[src/rtl/sync_pkg.sv]
// sync_pkg: record layout helpers and colour truncation shared by the sync pair path.
package sync_pkg;
  localparam int MAXW = 32;
  typedef logic [MAXW-1:0] word_t;
  function automatic int rec_w(int cw, int iw);
    return 2*cw + 3*iw;
  endfunction
  function automatic int pend_w(int cw, int rw, int gw, int bw);
    return 2*cw + rw + gw + bw;
  endfunction
  function automatic int x_lsb(int cw, int iw);
    return cw + 3*iw;
  endfunction
  function automatic int y_lsb(int iw);
    return 3*iw;
  endfunction
  // Keeps the ow most significant bits of an iw-bit channel.
  function automatic word_t msb_trunc(word_t v, int iw, int ow);
    return v >> (iw - ow);
  endfunction
endpackage

[src/rtl/sync_fifo.sv]
// sync_fifo: generic show-ahead synchronous FIFO with occupancy count.
module sync_fifo #(
  parameter int WIDTH = 8,
  parameter int DEPTH = 8
) (
  input  logic                     clk_25,
  input  logic                     rst_n,
  input  logic                     push,
  input  logic                     pop,
  input  logic [WIDTH-1:0]         din,
  output logic [WIDTH-1:0]         dout,
  output logic                     full,
  output logic                     empty,
  output logic [$clog2(DEPTH):0]   count
);
  localparam int AW = $clog2(DEPTH);
  localparam int NW = AW + 1;
  logic [WIDTH-1:0] mem [DEPTH];
  logic [AW-1:0] wp, rp;
  logic do_push, do_pop;
  always_comb begin
    full = count == NW'(DEPTH);
    empty = count == '0;
    do_push = push && !full;
    do_pop = pop && !empty;
    dout = mem[rp];
  end
  always_ff @(posedge clk_25) begin
    if (!rst_n) begin
      wp <= '0;
      rp <= '0;
      count <= '0;
    end else begin
      if (do_push) wp <= wp + 1'b1;
      if (do_pop) rp <= rp + 1'b1;
      count <= count + NW'(do_push) - NW'(do_pop);
    end
  end
  always_ff @(posedge clk_25) if (do_push) mem[wp] <= din;
endmodule

[src/rtl/sync_pair_controller.sv]
// sync_pair_controller: issues FIFO pixels as homography queries and pairs each return
// with its pending DVI record, flagging coordinate mismatches and orphan returns.
module sync_pair_controller
  import sync_pkg::*;
#(
  parameter int CW = 10,
  parameter int IW = 8,
  parameter int RW = 5,
  parameter int GW = 6,
  parameter int BW = 5,
  parameter int DEPTH = 8,
  parameter int CHK_EN = 1
) (
  input  logic                    clk_25,
  input  logic                    rst_n,
  input  logic [2*CW+3*IW-1:0]    fifo_q,
  input  logic                    fifo_rdempty,
  output logic                    fifo_rdreq,
  output logic [CW-1:0]           query_x,
  output logic [CW-1:0]           query_y,
  output logic                    start,
  input  logic [CW-1:0]           return_x,
  input  logic [CW-1:0]           return_y,
  input  logic [RW-1:0]           r,
  input  logic [GW-1:0]           g,
  input  logic [BW-1:0]           b,
  input  logic                    ready,
  output logic                    val,
  output logic [CW-1:0]           sync_x,
  output logic [CW-1:0]           sync_y,
  output logic [RW-1:0]           dvi_r,
  output logic [GW-1:0]           dvi_g,
  output logic [BW-1:0]           dvi_b,
  output logic [RW-1:0]           ccd_r,
  output logic [GW-1:0]           ccd_g,
  output logic [BW-1:0]           ccd_b,
  output logic [$clog2(DEPTH):0]  outstanding,
  output logic                    err_mismatch,
  output logic                    err_orphan,
  input  logic                    err_clr
);
  localparam int PW = pend_w(CW, RW, GW, BW);
  localparam int NW = $clog2(DEPTH) + 1;
  logic rd_q, pop, mis, full, empty;
  logic [NW-1:0] count;
  logic [PW-1:0] din, head;
  logic [CW-1:0] fx, fy, hx, hy;
  logic [RW-1:0] fr, hr;
  logic [GW-1:0] fg, hg;
  logic [BW-1:0] fb, hb;
  always_comb begin
    fx = fifo_q[x_lsb(CW, IW) +: CW];
    fy = fifo_q[y_lsb(IW) +: CW];
    fr = RW'(msb_trunc(MAXW'(fifo_q[2*IW +: IW]), IW, RW));
    fg = GW'(msb_trunc(MAXW'(fifo_q[IW +: IW]), IW, GW));
    fb = BW'(msb_trunc(MAXW'(fifo_q[0 +: IW]), IW, BW));
    din = {fx, fy, fr, fg, fb};
    {hx, hy, hr, hg, hb} = head;
    pop = ready && !empty;
    mis = CHK_EN != 0 && (hx != return_x || hy != return_y);
    fifo_rdreq = rst_n && !fifo_rdempty && outstanding < NW'(DEPTH);
  end
  sync_fifo #(.WIDTH(PW), .DEPTH(DEPTH)) u_pend (
    .clk_25, .rst_n, .push(rd_q), .pop, .din, .dout(head), .full, .empty, .count
  );
  // Credits count reads in flight as well as pending entries, so the queue cannot overflow.
  always_ff @(posedge clk_25) begin
    if (!rst_n) begin
      rd_q <= 1'b0;
      start <= 1'b0;
      query_x <= '0;
      query_y <= '0;
      val <= 1'b0;
      sync_x <= '0;
      sync_y <= '0;
      dvi_r <= '0;
      dvi_g <= '0;
      dvi_b <= '0;
      ccd_r <= '0;
      ccd_g <= '0;
      ccd_b <= '0;
      outstanding <= '0;
      err_mismatch <= 1'b0;
      err_orphan <= 1'b0;
    end else begin
      rd_q <= fifo_rdreq;
      start <= rd_q;
      if (rd_q) {query_x, query_y} <= {fx, fy};
      val <= pop;
      if (pop) {sync_x, sync_y, dvi_r, dvi_g, dvi_b, ccd_r, ccd_g, ccd_b} <= {head, r, g, b};
      outstanding <= outstanding + NW'(fifo_rdreq) - NW'(pop);
      err_mismatch <= (err_mismatch && !err_clr) || (pop && mis);
      err_orphan <= (err_orphan && !err_clr) || (ready && empty);
    end
  end
  assert property (@(posedge clk_25) disable iff (!rst_n) !(rd_q && full));
  assert property (@(posedge clk_25) disable iff (!rst_n) outstanding == count + NW'(rd_q));
endmodule

[config.mk]
export PLATFORM = asap7
export DESIGN_NAME = sync_pair_controller
export DESIGN_NICKNAME = d
export VERILOG_FILES = /design/src/rtl/sync_pkg.sv /design/src/rtl/sync_fifo.sv /design/src/rtl/sync_pair_controller.sv
export SDC_FILE = /design/constraint.sdc
export NUM_CORES = 1
export LEC_CHECK = 0
export BUFFER_PORTS_ARGS = -buffer_cell BUFx2_ASAP7_75t_R
export CAP_MARGIN = 25
export CORE_MARGIN = 1.5
export CORE_UTILIZATION = 37
export CORNER = TC
export DETAILED_ROUTE_END_ITERATION = 8
export GPL_TIMING_DRIVEN = 0
export HOLD_SLACK_MARGIN = 12.0
export PLACE_DENSITY = 0.67
export SLEW_MARGIN = 20
export SYNTH_ARGS = -nofsm -noshare
export SYNTH_HDL_FRONTEND = slang
export SYNTH_SLANG_ARGS = --single-unit
[constraint.sdc]
# times in ps, capacitances in fF
create_clock -name clk_25 -period 310 [get_ports clk_25]
set_input_delay 31 -clock clk_25 [delete_from_list [all_inputs] [get_ports clk_25]]
set_output_delay 31 -clock clk_25 [all_outputs]
set_load 1 [all_outputs]
[After elaboration in Yosys (flattened, before gate mapping)]
Memories as Yosys holds them, arrays and structs flattened. A register that Yosys moved wholly into a read port is not among the register bits.
Cells that the tools add are included.
Operators by class
  add/subtract/negate cells: 6
  magnitude comparators: 1
  equality and inequality tests: 3
  mux-type cells: 4
  reduce and logical (&&, ||, !) cells: 17
Operator list (number)
  10-bit != test: 2
  1-bit logical AND: 9
  4-bit by 1-bit adder with 4-bit output: 2
  4-bit by 1-bit subtractor with 4-bit output: 2
  3-bit by 1-bit adder with 3-bit output (second input constant): 2
  3-bit 2-to-1 mux: 2
  4-bit == test (second input constant): 1
  1-bit logical NOT: 4
  4-bit logical NOT: 1
  4-bit < comparator (second input constant): 1
  1-bit logical OR: 3
  1-bit 2-to-1 mux: 2
Storage, ports and cells
  register bits after elaboration: 91
  memory bits (writable): 288
  input bits: 85
  output and inout port bits: 81
  word-level logic and storage cells: 51
  memories kept: 1
Memories
  u_pend.mem: words 8, width 36, read ports 1, clocked after Yosys merged registers in 1, wr ports 1, line sync_fifo.sv:18  | logic [WIDTH-1:0] mem [DEPTH];

[Logic depth before layout (Yosys ltp)]
Gate-level depths: netlist of run 1.
  depth after elaboration: 6
  depth in mapped cells: 10
  mapped depth without buffers: 9

[Cells and area by module]
A second synthesis of run 1 with hierarchy kept.
Second synthesis, totals
  cells, all modules: 2139
  area total of the unflattened synthesis: 266.799 µm²
Modules (own cells, without submodules)
  sync_fifo: times used 1, cells an instance 1743, area an instance 215.478 µm²
  sync_pair_controller: times used 1, cells an instance 396, area an instance 51.322 µm²

[Worst setup path after synthesis of run 1]
Ideal clock, no wire load.
  path kind: register to register
  start point: register u_pend.count[0]
  end point: register outstanding[2]
  library setup time: 17.3 ps
  arrival time: 318.3 ps
  path slack: -25.6 ps
  stages on the path, launching flop included: 10
  path buffers: 0
  cell sequence: DFFHQNx1 AND3x1 NAND2x1 AND2x2 XNOR2x2 NAND2x1 FAx1 XNOR2x2 XNOR2x2 AND2x2
Between the ends
  longest elaborated chain between the ends: 4
RTL lines
  start, declared: line sync_fifo.sv:14  | output logic [$clog2(DEPTH):0] count
  start signal, assigned: line sync_fifo.sv:36  | count <= count + NW'(do_push) - NW'(do_pop);
  4-bit logical NOT: line sync_fifo.sv:23  | empty = count == '0;
  1-bit logical NOT: line sync_pair_controller.sv:59  | pop = ready && !empty;
  1-bit logical AND: line sync_pair_controller.sv:59
  4-bit by 1-bit subtractor with 4-bit output: line sync_pair_controller.sv:91  | outstanding <= outstanding + NW'(fifo_rdreq) - NW'(pop);
  end signal, assigned: line sync_pair_controller.sv:91
  end, declared: line sync_pair_controller.sv:37  | output logic [$clog2(DEPTH):0] outstanding,
Every way passes these cells.
A chain may end at the register's enable or synchronous reset.

==> flow_summary.toml, run 1 <==
[outcome]
status = "finished, violations left"
failed_checks = "setup timing"

[floorplan]
dieWidth_um = 28.95
rows = 95
initial_utilization = 0.3748
core-area_um2 = 664.8
dieArea_um2 = 838.2
dieHeight_um = 28.95
io_pins = 166

[sta]
tns_ps = -1106
worst_pin_slew_ps = 129.1
max_freq_mhz = 2946
setup_ws_ps = -29.39
period_minus_slack_ps = 339.4
final.setup_skew_ps = 11.65
setup_viol_count_final = 132
rsz0062_at_grt = "yes"
hold_viol = 0
maxSlewViolCount = 0
slew_headroom = 0.5967
final.period_utilization = 1.095

[worst_setup_path]
ff2ff_path_depth = 8
slowest_delay_ps = 78
crit_path_start_kind = "flop"
r2r_slack_ps = -29
slowest_stage = "DFFHQNx2"
end_kind = "flop"
cp_num_buf_inv = 2
worstPathRequired_ps = 401
path_class = "flop to flop"
arrival_ps = 431
cpLargestDelayFamily = "simple AND/OR/NAND/NOR gates"
path_cells = "BUFx6f > BUFx12f > OA211x2 > OR3x1 > NAND2x1 > XNOR2x2 > OR4x1 > OA31x2"
worst_r2r_endpoint = "err_mismatch"
path_max_fanout = 10

[synth]
ys.flop_type = "DFFHQNx1"
ys_seq_area_frac = 0.4470
synth_area_leaders = "DFFHQNx1 (45%), NAND2x1 (9.2%), AO21x1 (8.6%)"
ys_warn_count = 1
syn_inst = 1941
ys_types = 34
synth_seq_cells = 382
synth_top_area_share = 0.4470
syn-num-nets = 2028
syn_area_per_cell_um2 = 0.1284
yosysTopAreaCell = "DFFHQNx1"
syn-cell-area_um2 = 249.2
postSynth.asyncResetShare = 0

[cells_and_area]
fin_cells = 2603
stdcell_area_um2 = 311.2
nNetsFinal = 2437
area_delta_synth_final_pct = 24.86
final_layout_size_suffix_gt1_frac = 0.4622
antenna_cells = 0

[route]
drt_first_iter_violations = 350
first_pass_iters = 4
via_per_inst = 7.547
vias = 19650
post-route-drc-count = 0
postRouteAntennaNets = 0
wirelength_mm = 7.351
wl_per_cell_um = 2.824

[worst_hold_path]
min_to = "ccd_b[1]"
hold_start = "b[1]"
holdPathStages = 5
hp-class = "primary input to flop"

[clock_network]
cts_made_buffers = 21
clock_path_buffers = 3
clk_pin_slew_worst_paths_ps = 18
cts_sinks = 382
cts_tree = "done"
clock_latency_ps = 94
cts_root_buf = "BUFx8"
htreeDepth = 1

[global_routing]
grt_max_degree = 24
grt_pass1_vias = 17240
grt.overflow.total = 0
grt_pass1_wl_mm = 10.22
track_usage = 0.09861

[placement]
detailed_place.area_um2 = 267.0
port_buffers = 139
dp_hpwl_mm = 4.920
place.gp.congestion = 0.6064
post-place-cells = 2318

[run]
maxCapViolations = 0

[power_and_ir_drop]
p_leak_nw = 336.9
total_power_mw = 5.297
powerDensity_nw_per_um2 = 17020
irDropWorstVdd_mv = 7.635
-- tightest hold or removal path, stage by stage --
cell and delay [ps]:
BUFx2 15, BUFx2 17, BUFx2 17, OA211x2 29
BUFx2 19
-- logic make-up after synthesis --
group | count (synthesis) | synth area share
buf+inv | 340 | 0.08203
xor+xnor | 14 | 0.009010
compound gates | 557 | 0.2295
flops | 382 | 0.4470
simple gates | 646 | 0.2308
fa+ha+maj | 2 | 0.001638
-- synth_stat cells (4+ instances only) --
library cell and number:
BUFx2 118, XNOR2x2 11, OR2x2 37, AND3x1 22, BUFx4f 4, OA211x2 151, BUFx3 25, OAI21x1 8
AO32x1 4, INVx1 186, DFFHQNx1 382, AO21x1 246, OR4x1 6, OA21x2 111, OAI22x1 4, NOR2x1 133
AND2x2 103, BUFx6f 5, AOI21x1 7, NOR3x1 10, AO33x2 21, NAND2x1 263, OR3x1 65
-- cell type report --
cell class                      instances  area, µm²
Inverter                              187      8.209
Fill cell                            3091      353.7
Clock buffer                           35      7.844
Tap cell                              238      6.940
Timing Repair Buffer                  386      32.97
Sequential cell                       382      111.4
Multi-Input combinational cell       1221      123.1
Clock inverter                          3     0.2916
Buffer                                151      20.35
-- report_power, final --
part / internal [mW] / switching (mW)
Clock: 0.518 / 0.510
Combinational: 1.13 / 0.994
Sequential: 1.97 / 0.174
Total: 3.62 / 1.68
-- sequential cells by signal (all words and copies together) (netlist names), 6 cells and up, named ones only --
register / flops
ccd_g: 6
query_x: 10
u_pend.mem: 288
query_y: 10
sync_x: 10
sync_y: 10
dvi_g: 6
-- metal layers --
| metal | GRT usage | wire length, µm | vias to the layer above |
|---|---|---|---|
| M1 | - | - | 7224 |
| M2 | 0.2348 | 2794 | 10870 |
| M3 | 0.2018 | 3553 | 1366 |
| M4 | 0.02181 | 804 | 190 |
| M5 | 0.02019 | 198 | 0 |
| M6 | 0 | 0 | 0 |
| M7 | 0 | 0 | - |
-- what timing repair did --
action / CTS / global route
gates cloned: 11 / 21
pin swaps: 12 / 14
gates resized for setup: 176 / 225
setup endpoints to repair: 315 / 252
hold buffers: 169 / 0
hold endpoints to repair: 336 / 0
setup buffers: 26 / 24
-- through the flow --
stage	worst slack, ps	utilization	hold WS, ps
floorplan	-17.16	-	39.20
global placement	-43.37	0.4016	58.30
detailed placement	-47.30	0.4016	58.53
CTS	-24.69	0.4468	15.66
global route	-33.97	0.4680	15.49
finish	-29.39	0.4680	18.76
-- worst max-delay path by stage --
stage	startpoint	end	slack [ps]	depth (start not counted)
after CTS	flop	err_mismatch	-25	8
after global routing	flop	err_mismatch	-34	8
after floorplan	u_pend.count[0]	outstanding[2]	-17	9
after global placement	u_pend.count[0]	u_pend.mem[1][12]	-43	8
after detailed placement	u_pend.count[0]	u_pend.mem[1][13]	-47	8
final	flop	err_mismatch	-29	8
-- cells in the final DEF, fill, tap and decap left out, types with 17 or more instances in the layout --
master,count
AND2x4,17
NAND2x1,245
OA21x2,111
DFFHQNx1,380
BUFx12f,43
NAND2x2,18
OR2x2,34
OR3x1,60
BUFx3,46
NOR2x1,93
BUFx2,374
BUFx16f,18
NOR2x2,43
AO21x1,246
BUFx6f,64
INVx1,185
BUFx4f,21
OA211x2,151
AND2x2,86
AO33x2,21
Power figures use the tool's default switching activity.
==> run 2, diff against run 1 <==
--- a/config.mk
+++ b/config.mk
@@ -11,9 +11,9 @@
 export CORE_UTILIZATION = 37
 export CORNER = TC
 export DETAILED_ROUTE_END_ITERATION = 8
-export GPL_TIMING_DRIVEN = 0
 export HOLD_SLACK_MARGIN = 12.0
 export PLACE_DENSITY = 0.67
+export RECOVER_POWER = 50
 export SLEW_MARGIN = 20
 export SYNTH_ARGS = -nofsm -noshare
 export SYNTH_HDL_FRONTEND = slang
==> run 2 against run 1 <==
Compared with the run above: critical endpoint unchanged; cell count shrank 2.4%; the run still ends with setup timing unresolved; sequential power is essentially flat; critical path type unchanged; final area is 3.3% lower; highest routed layer unchanged; clock power increased by 4%.
==> flow_summary.toml, run 2 (same netlist as run 1, synthesis figures left out) <==
[global_routing]
grt_pass1_wl_mm = 8.863
track_usage = 0.08175
grt.overflow.total = 0
grt_max_degree = 90
grt_pass1_vias = 16570

[worst_setup_path]
path_max_fanout = 31
ff2ff_path_depth = 7
end_kind = "flop"
arrival_ps = 435
path_class = "flop to flop"
crit_path_start_kind = "flop"
worstPathRequired_ps = 397

[placement]
port_buffers = 157
dp_hpwl_mm = 3.921
pre_cts_slack_ps = -21.20
place.gp.congestion = 0.5680

[clock_network]
clk_pin_slew_worst_paths_ps = 19
cts_tree = "done"
cts_sinks = 382
clock_latency_ps = 95
cts_made_buffers = 21
htreeDepth = 1
cts_root_buf = "BUFx8"
clock_path_buffers = 3

[route]
postRouteAntennaNets = 0
drt_first_iter_violations = 339
post-route-drc-count = 0
wl_per_cell_um = 2.512
wirelength_mm = 6.384
vias = 18740
via_per_inst = 7.375
first_pass_iters = 6

[worst_hold_path]
holdPathStages = 5
hp-class = "primary input to flop"

[floorplan]
dieHeight_um = 28.95
core-area_um2 = 664.8
rows = 95
io_pins = 166
dieArea_um2 = 838.2
initial_utilization = 0.3748
dieWidth_um = 28.95

[cells_and_area]
final_layout_size_suffix_gt1_frac = 0.4325
area_delta_synth_final_pct = 20.69
regMostFlops = "u_pend.mem"
antenna_cells = 0
largest_reg_flops = 288
final_cell_mix = "DFFHQNx1 (381), BUFx2 (336), AO21x1 (246)"
fillers = 3145
final_common_cell = "DFFHQNx1"
nNetsFinal = 2375

[sta]
slew_headroom = 0.5057
setup_ws_ps = -37.77
final.period_utilization = 1.122
period_minus_slack_ps = 347.8
setup_viol_count_final = 142
maxSlewViolCount = 0
final.setup_skew_ps = 10.29
rsz0062_at_grt = "yes"
hold_viol = 0
worst_pin_slew_ps = 158.2
max_freq_mhz = 2875

[power_and_ir_drop]
p_leak_nw = 311.9
irDropWorstVdd_mv = 6.973
powerDensity_nw_per_um2 = 17650
total_power_mw = 5.310

[run]
maxCapViolations = 0

[outcome]
failed_checks = "setup timing"
status = "finished, violations left"
## run 2: cell count changes in the layout (fill, tap and decap cells not counted), moves of 4 or more
cell | before | now
INVx3 | 2 | 6
BUFx4f | 21 | 16
NOR2x2 | 43 | 5
AND2x4 | 17 | 4
BUFx2 | 374 | 336
BUFx10 | 2 | 9
BUFx12f | 43 | 26
NAND2x2 | 18 | 24
BUFx3 | 46 | 55
BUFx6f | 64 | 41
NOR2x1 | 93 | 129
AND2x2 | 86 | 99
NAND2x1 | 245 | 239
## run 2: final cells by class
cell class	instances	area, µm²	area share
Sequential cell	382	111.4	0.3704
Timing Repair Buffer	477	45.33	0.1507
Clock inverter	7	0.6269	0.002084
Multi-Input combinational cell	1219	120.3	0.3999
Clock buffer	31	7.961	0.02647
Tap cell	238	6.940	0.02307
Inverter	187	8.209	0.02729
## run 2: layer usage
metal	vias to the layer above	GRT usage	routed length (µm)
M1	7098	-	-
M2	10420	0.1938	2493
M3	1074	0.1720	3186
M4	153	0.01491	565
M5	0	0.01433	139
M6	0	0	0
M7	-	0	0
## run 2: repair_timing
action,CTS,global route
setup buffers,1,13
resized for setup,24,141
hold endpoints to repair,331,0
hold buffers,171,0
pin swaps,6,26
cloned,0,30
endpoints found under the setup margin,112,124
## run 2: per-stage QoR
step	utilization	std cells	hold slack [ps]	TNS (ps)	instance area, µm²
6_report	0.4524	2541	16.09	-1044	300.8
5_1_grt	0.4524	2541	12.40	-2373	300.8
4_1_cts	0.4361	2498	12.37	-26.50	289.9
3_5_place_dp	0.4024	2288	58.49	-167.6	267.5
3_3_place_gp	0.4024	2288	59.05	-132.5	267.5
2_1_floorplan	-	1941	39.20	-48.72	249.9
## run 2: worst paths after layout
path | from | end | slack [ps]
setup / recovery | flop | err_mismatch | -38
hold reg to reg | sync_x[7] | sync_x[7] | 58
setup reg to reg | flop | err_mismatch | -38
hold / removal | err_clr | err_mismatch | 16
## run 2: worst max-delay path: stages, from the launching register on
cell and delay [ps]:
DFFHQNx3 81, BUFx10 37, OA211x2 46, OR3x1 33, NAND2x1 17, XNOR2x2 36, OR4x1 45, OA31x2 27
## run 2: power by group
group	leakage, nW	total, mW	internal [mW]	switching (mW)
Clock	13.0	1.07	0.547	0.521
Sequential	85.2	2.15	1.98	0.171
Combinational	214	2.09	1.16	0.934
==> run 3, diff against run 2 <==
--- a/config.mk
+++ b/config.mk
@@ -14,6 +14,7 @@
 export HOLD_SLACK_MARGIN = 12.0
 export PLACE_DENSITY = 0.67
 export RECOVER_POWER = 50
+export SETUP_SLACK_MARGIN = 15.0
 export SLEW_MARGIN = 20
 export SYNTH_ARGS = -nofsm -noshare
 export SYNTH_HDL_FRONTEND = slang
==> run 3 against run 2 <==
Compared with the run above: clock skew rose by 3.7 ps; critical path depth increased by 2; setup slack got worse by 1.2 ps; count of clock-buffer cells in the layout is 4 lower; first-iteration DRC count is 17% higher; sequential share of layout area is 1.6 points lower; the flow still finishes with violations (setup timing); largest cell class unchanged; non-clock buffer count rose by 17; cell count up 0.71%; die area unchanged; highest routed layer unchanged; total power is 0.77% higher; final area increased by 4.6%; sequential cell count stayed put.
==> flow_summary.toml, run 3 (same netlist as run 1, synthesis figures left out) <==
[route]
wirelength_mm = 6.909
post-route-drc-count = 0
wl_per_cell_um = 2.700
vias = 19130
postRouteAntennaNets = 0
drt_first_iter_violations = 395
first_pass_iters = 5
via_per_inst = 7.476

[sta]
final.setup_skew_ps = 14.02
rsz0062_at_grt = "yes"
maxSlewViolCount = 0
setup_viol_count_final = 254
setup_ws_ps = -38.93
final.period_utilization = 1.126
hold_viol = 0
whs_ps = 15.00
slew_headroom = 0.2882
worst_pin_slew_ps = 227.8
max_freq_mhz = 2866
period_minus_slack_ps = 348.9

[power_and_ir_drop]
irDropWorstVdd_mv = 8.156
p_leak_nw = 343.0
clockPowerShare = 0.206
powerDensity_nw_per_um2 = 17010
p_int_mw = 3.671
total_power_mw = 5.351
seqPwrFrac = 0.405
power_switching_mw = 1.680
p_sw_frac = 0.3139
pwr-share-comb = 0.389

[worst_setup_path]
ff2ff_path_depth = 9
path_max_fanout = 9
end_kind = "flop"
crit_path_start_kind = "flop"
worst_r2r_endpoint = "err_mismatch"
r2r_slack_ps = -39
slowest_delay_ps = 80
slowest_stage = "DFFHQNx3"
arrival_ps = 432
worstPathRequired_ps = 393
path_cells = "BUFx12f > BUFx6f > NAND2x1 > OA211x2 > OR3x1 > NAND2x1 > XNOR2x2 > OR4x1 > OA31x2"
worst_path_most_repeated_cell = "NAND2x1"
path_class = "flop to flop"

[floorplan]
io_pins = 166
initial_utilization = 0.3748
core-area_um2 = 664.8
rows = 95
dieWidth_um = 28.95
dieHeight_um = 28.95
dieArea_um2 = 838.2

[clock_network]
htreeDepth = 1
clock_latency_ps = 99
cts_made_buffers = 22
cts_root_buf = "BUFx8"
clock_path_buffers = 3
cts_sinks = 382
cts_tree = "done"
clk_pin_slew_worst_paths_ps = 20

[cells_and_area]
nNetsFinal = 2393
largest_reg_flops = 288
fillers = 3087
fin_cells = 2559
regMostFlops = "u_pend.mem"
antenna_cells = 0
final_layout_size_suffix_gt1_frac = 0.4731
final_cell_mix = "DFFHQNx1 (380), BUFx2 (321), AO21x1 (246)"
final_common_cell = "DFFHQNx1"
stdcell_area_um2 = 314.6
area_delta_synth_final_pct = 26.23

[worst_hold_path]
holdPathStages = 4
hold_start = "fifo_q[31]"
hp-class = "primary input to flop"
min_to = "u_pend.mem[5][23]"

[run]
maxCapViolations = 0

[global_routing]
track_usage = 0.08706
grt_pass1_wl_mm = 9.318
grt_pass1_vias = 16330
grt.overflow.total = 0
grt_max_degree = 90

[placement]
post-place-cells = 2284
dp_hpwl_mm = 4.095
detailed_place.area_um2 = 268.5
port_buffers = 157
place.gp.congestion = 0.5524

[outcome]
failed_checks = "setup timing"
status = "finished, violations left"
-- run 3: changes by cell type in the layout (fill, tap and decap cells not counted), moves of 3 or more --
cell | previous run | this run
NOR2x1 | 129 | 84
NOR2x2 | 5 | 50
AND2x2 | 99 | 55
AND2x4 | 4 | 48
NAND2x1 | 239 | 202
NAND2x2 | 24 | 61
BUFx12f | 26 | 44
BUFx2 | 336 | 321
BUFx6f | 41 | 52
BUFx4f | 16 | 9
BUFx10 | 9 | 4
BUFx3 | 55 | 60
BUFx4 | 1 | 4
-- run 3: power by group through the flow --
stage | sequential, mW | combinational, mW | clock (mW)
6_report | 2.17 | 2.08 | 1.10
5_1_grt | 2.18 | 2.17 | 1.15
4_1_cts | 2.15 | 1.93 | 1.11
3_5_place_dp | 2.19 | 1.84 | 0
3_3_place_gp | 2.19 | 1.82 | 0
2_1_floorplan | 2.18 | 1.53 | 0
-- run 3: per-stage QoR --
step | setup WS, ps | TNS, ps | util
final | -38.93 | -2832 | 0.4731
after global routing | -44.37 | -5063 | 0.4731
after CTS | -32.79 | -70.50 | 0.4461
after detailed placement | -30.29 | -181.3 | 0.4038
after global placement | -26.74 | -166.2 | 0.4038
after floorplan | -17.16 | -45.94 | -
-- run 3: critical path: cells and delay by family, from the launching register on --
family	cells	cell delay [ps]
compound gates	2	63
xor+xnor	1	36
flops	1	80
simple gates	4	102
buf+inv	2	51
-- run 3: worst max path at each step --
stage / from / endpoint / slack (ps)
6_report: flop / err_mismatch / -39
5_1_grt: flop / err_mismatch / -44
4_1_cts: flop / err_mismatch / -33
3_5_place_dp: flop / err_mismatch / -30
3_3_place_gp: flop / err_mismatch / -27
2_1_floorplan: u_pend.count[0] / outstanding[2] / -17
-- run 3: area by class of cell --
class                      count  area [µm²]  share of cell area
multi-input combinational   1219       127.8              0.4064
sequential                   382       111.4              0.3543
timing repair buffer         494       50.72              0.1613
inverter                     187       8.223             0.02614
clock buffer                  27       7.786             0.02475
tap                          238       6.940             0.02206
clock inverter                12       1.633            0.005191
-- run 3: what timing repair did --
item / 4_1_cts / 5_1_grt
setup buffers: 8 / 18
pin swaps: 46 / 24
gates resized for setup: 107 / 231
setup endpoints to repair: 232 / 287
gates cloned: 15 / 37
hold buffers: 159 / 0
endpoints found under the hold margin: 324 / 0
-- run 3: layer usage --
layer / up-vias / track usage / wire, µm
M7: - / 0 / 0
M6: 0 / 0 / 0
M5: 0 / 0.01510 / 178
M4: 131 / 0.02061 / 876
M3: 1389 / 0.1655 / 3148
M2: 10480 / 0.2233 / 2706
M1: 7134 / - / -
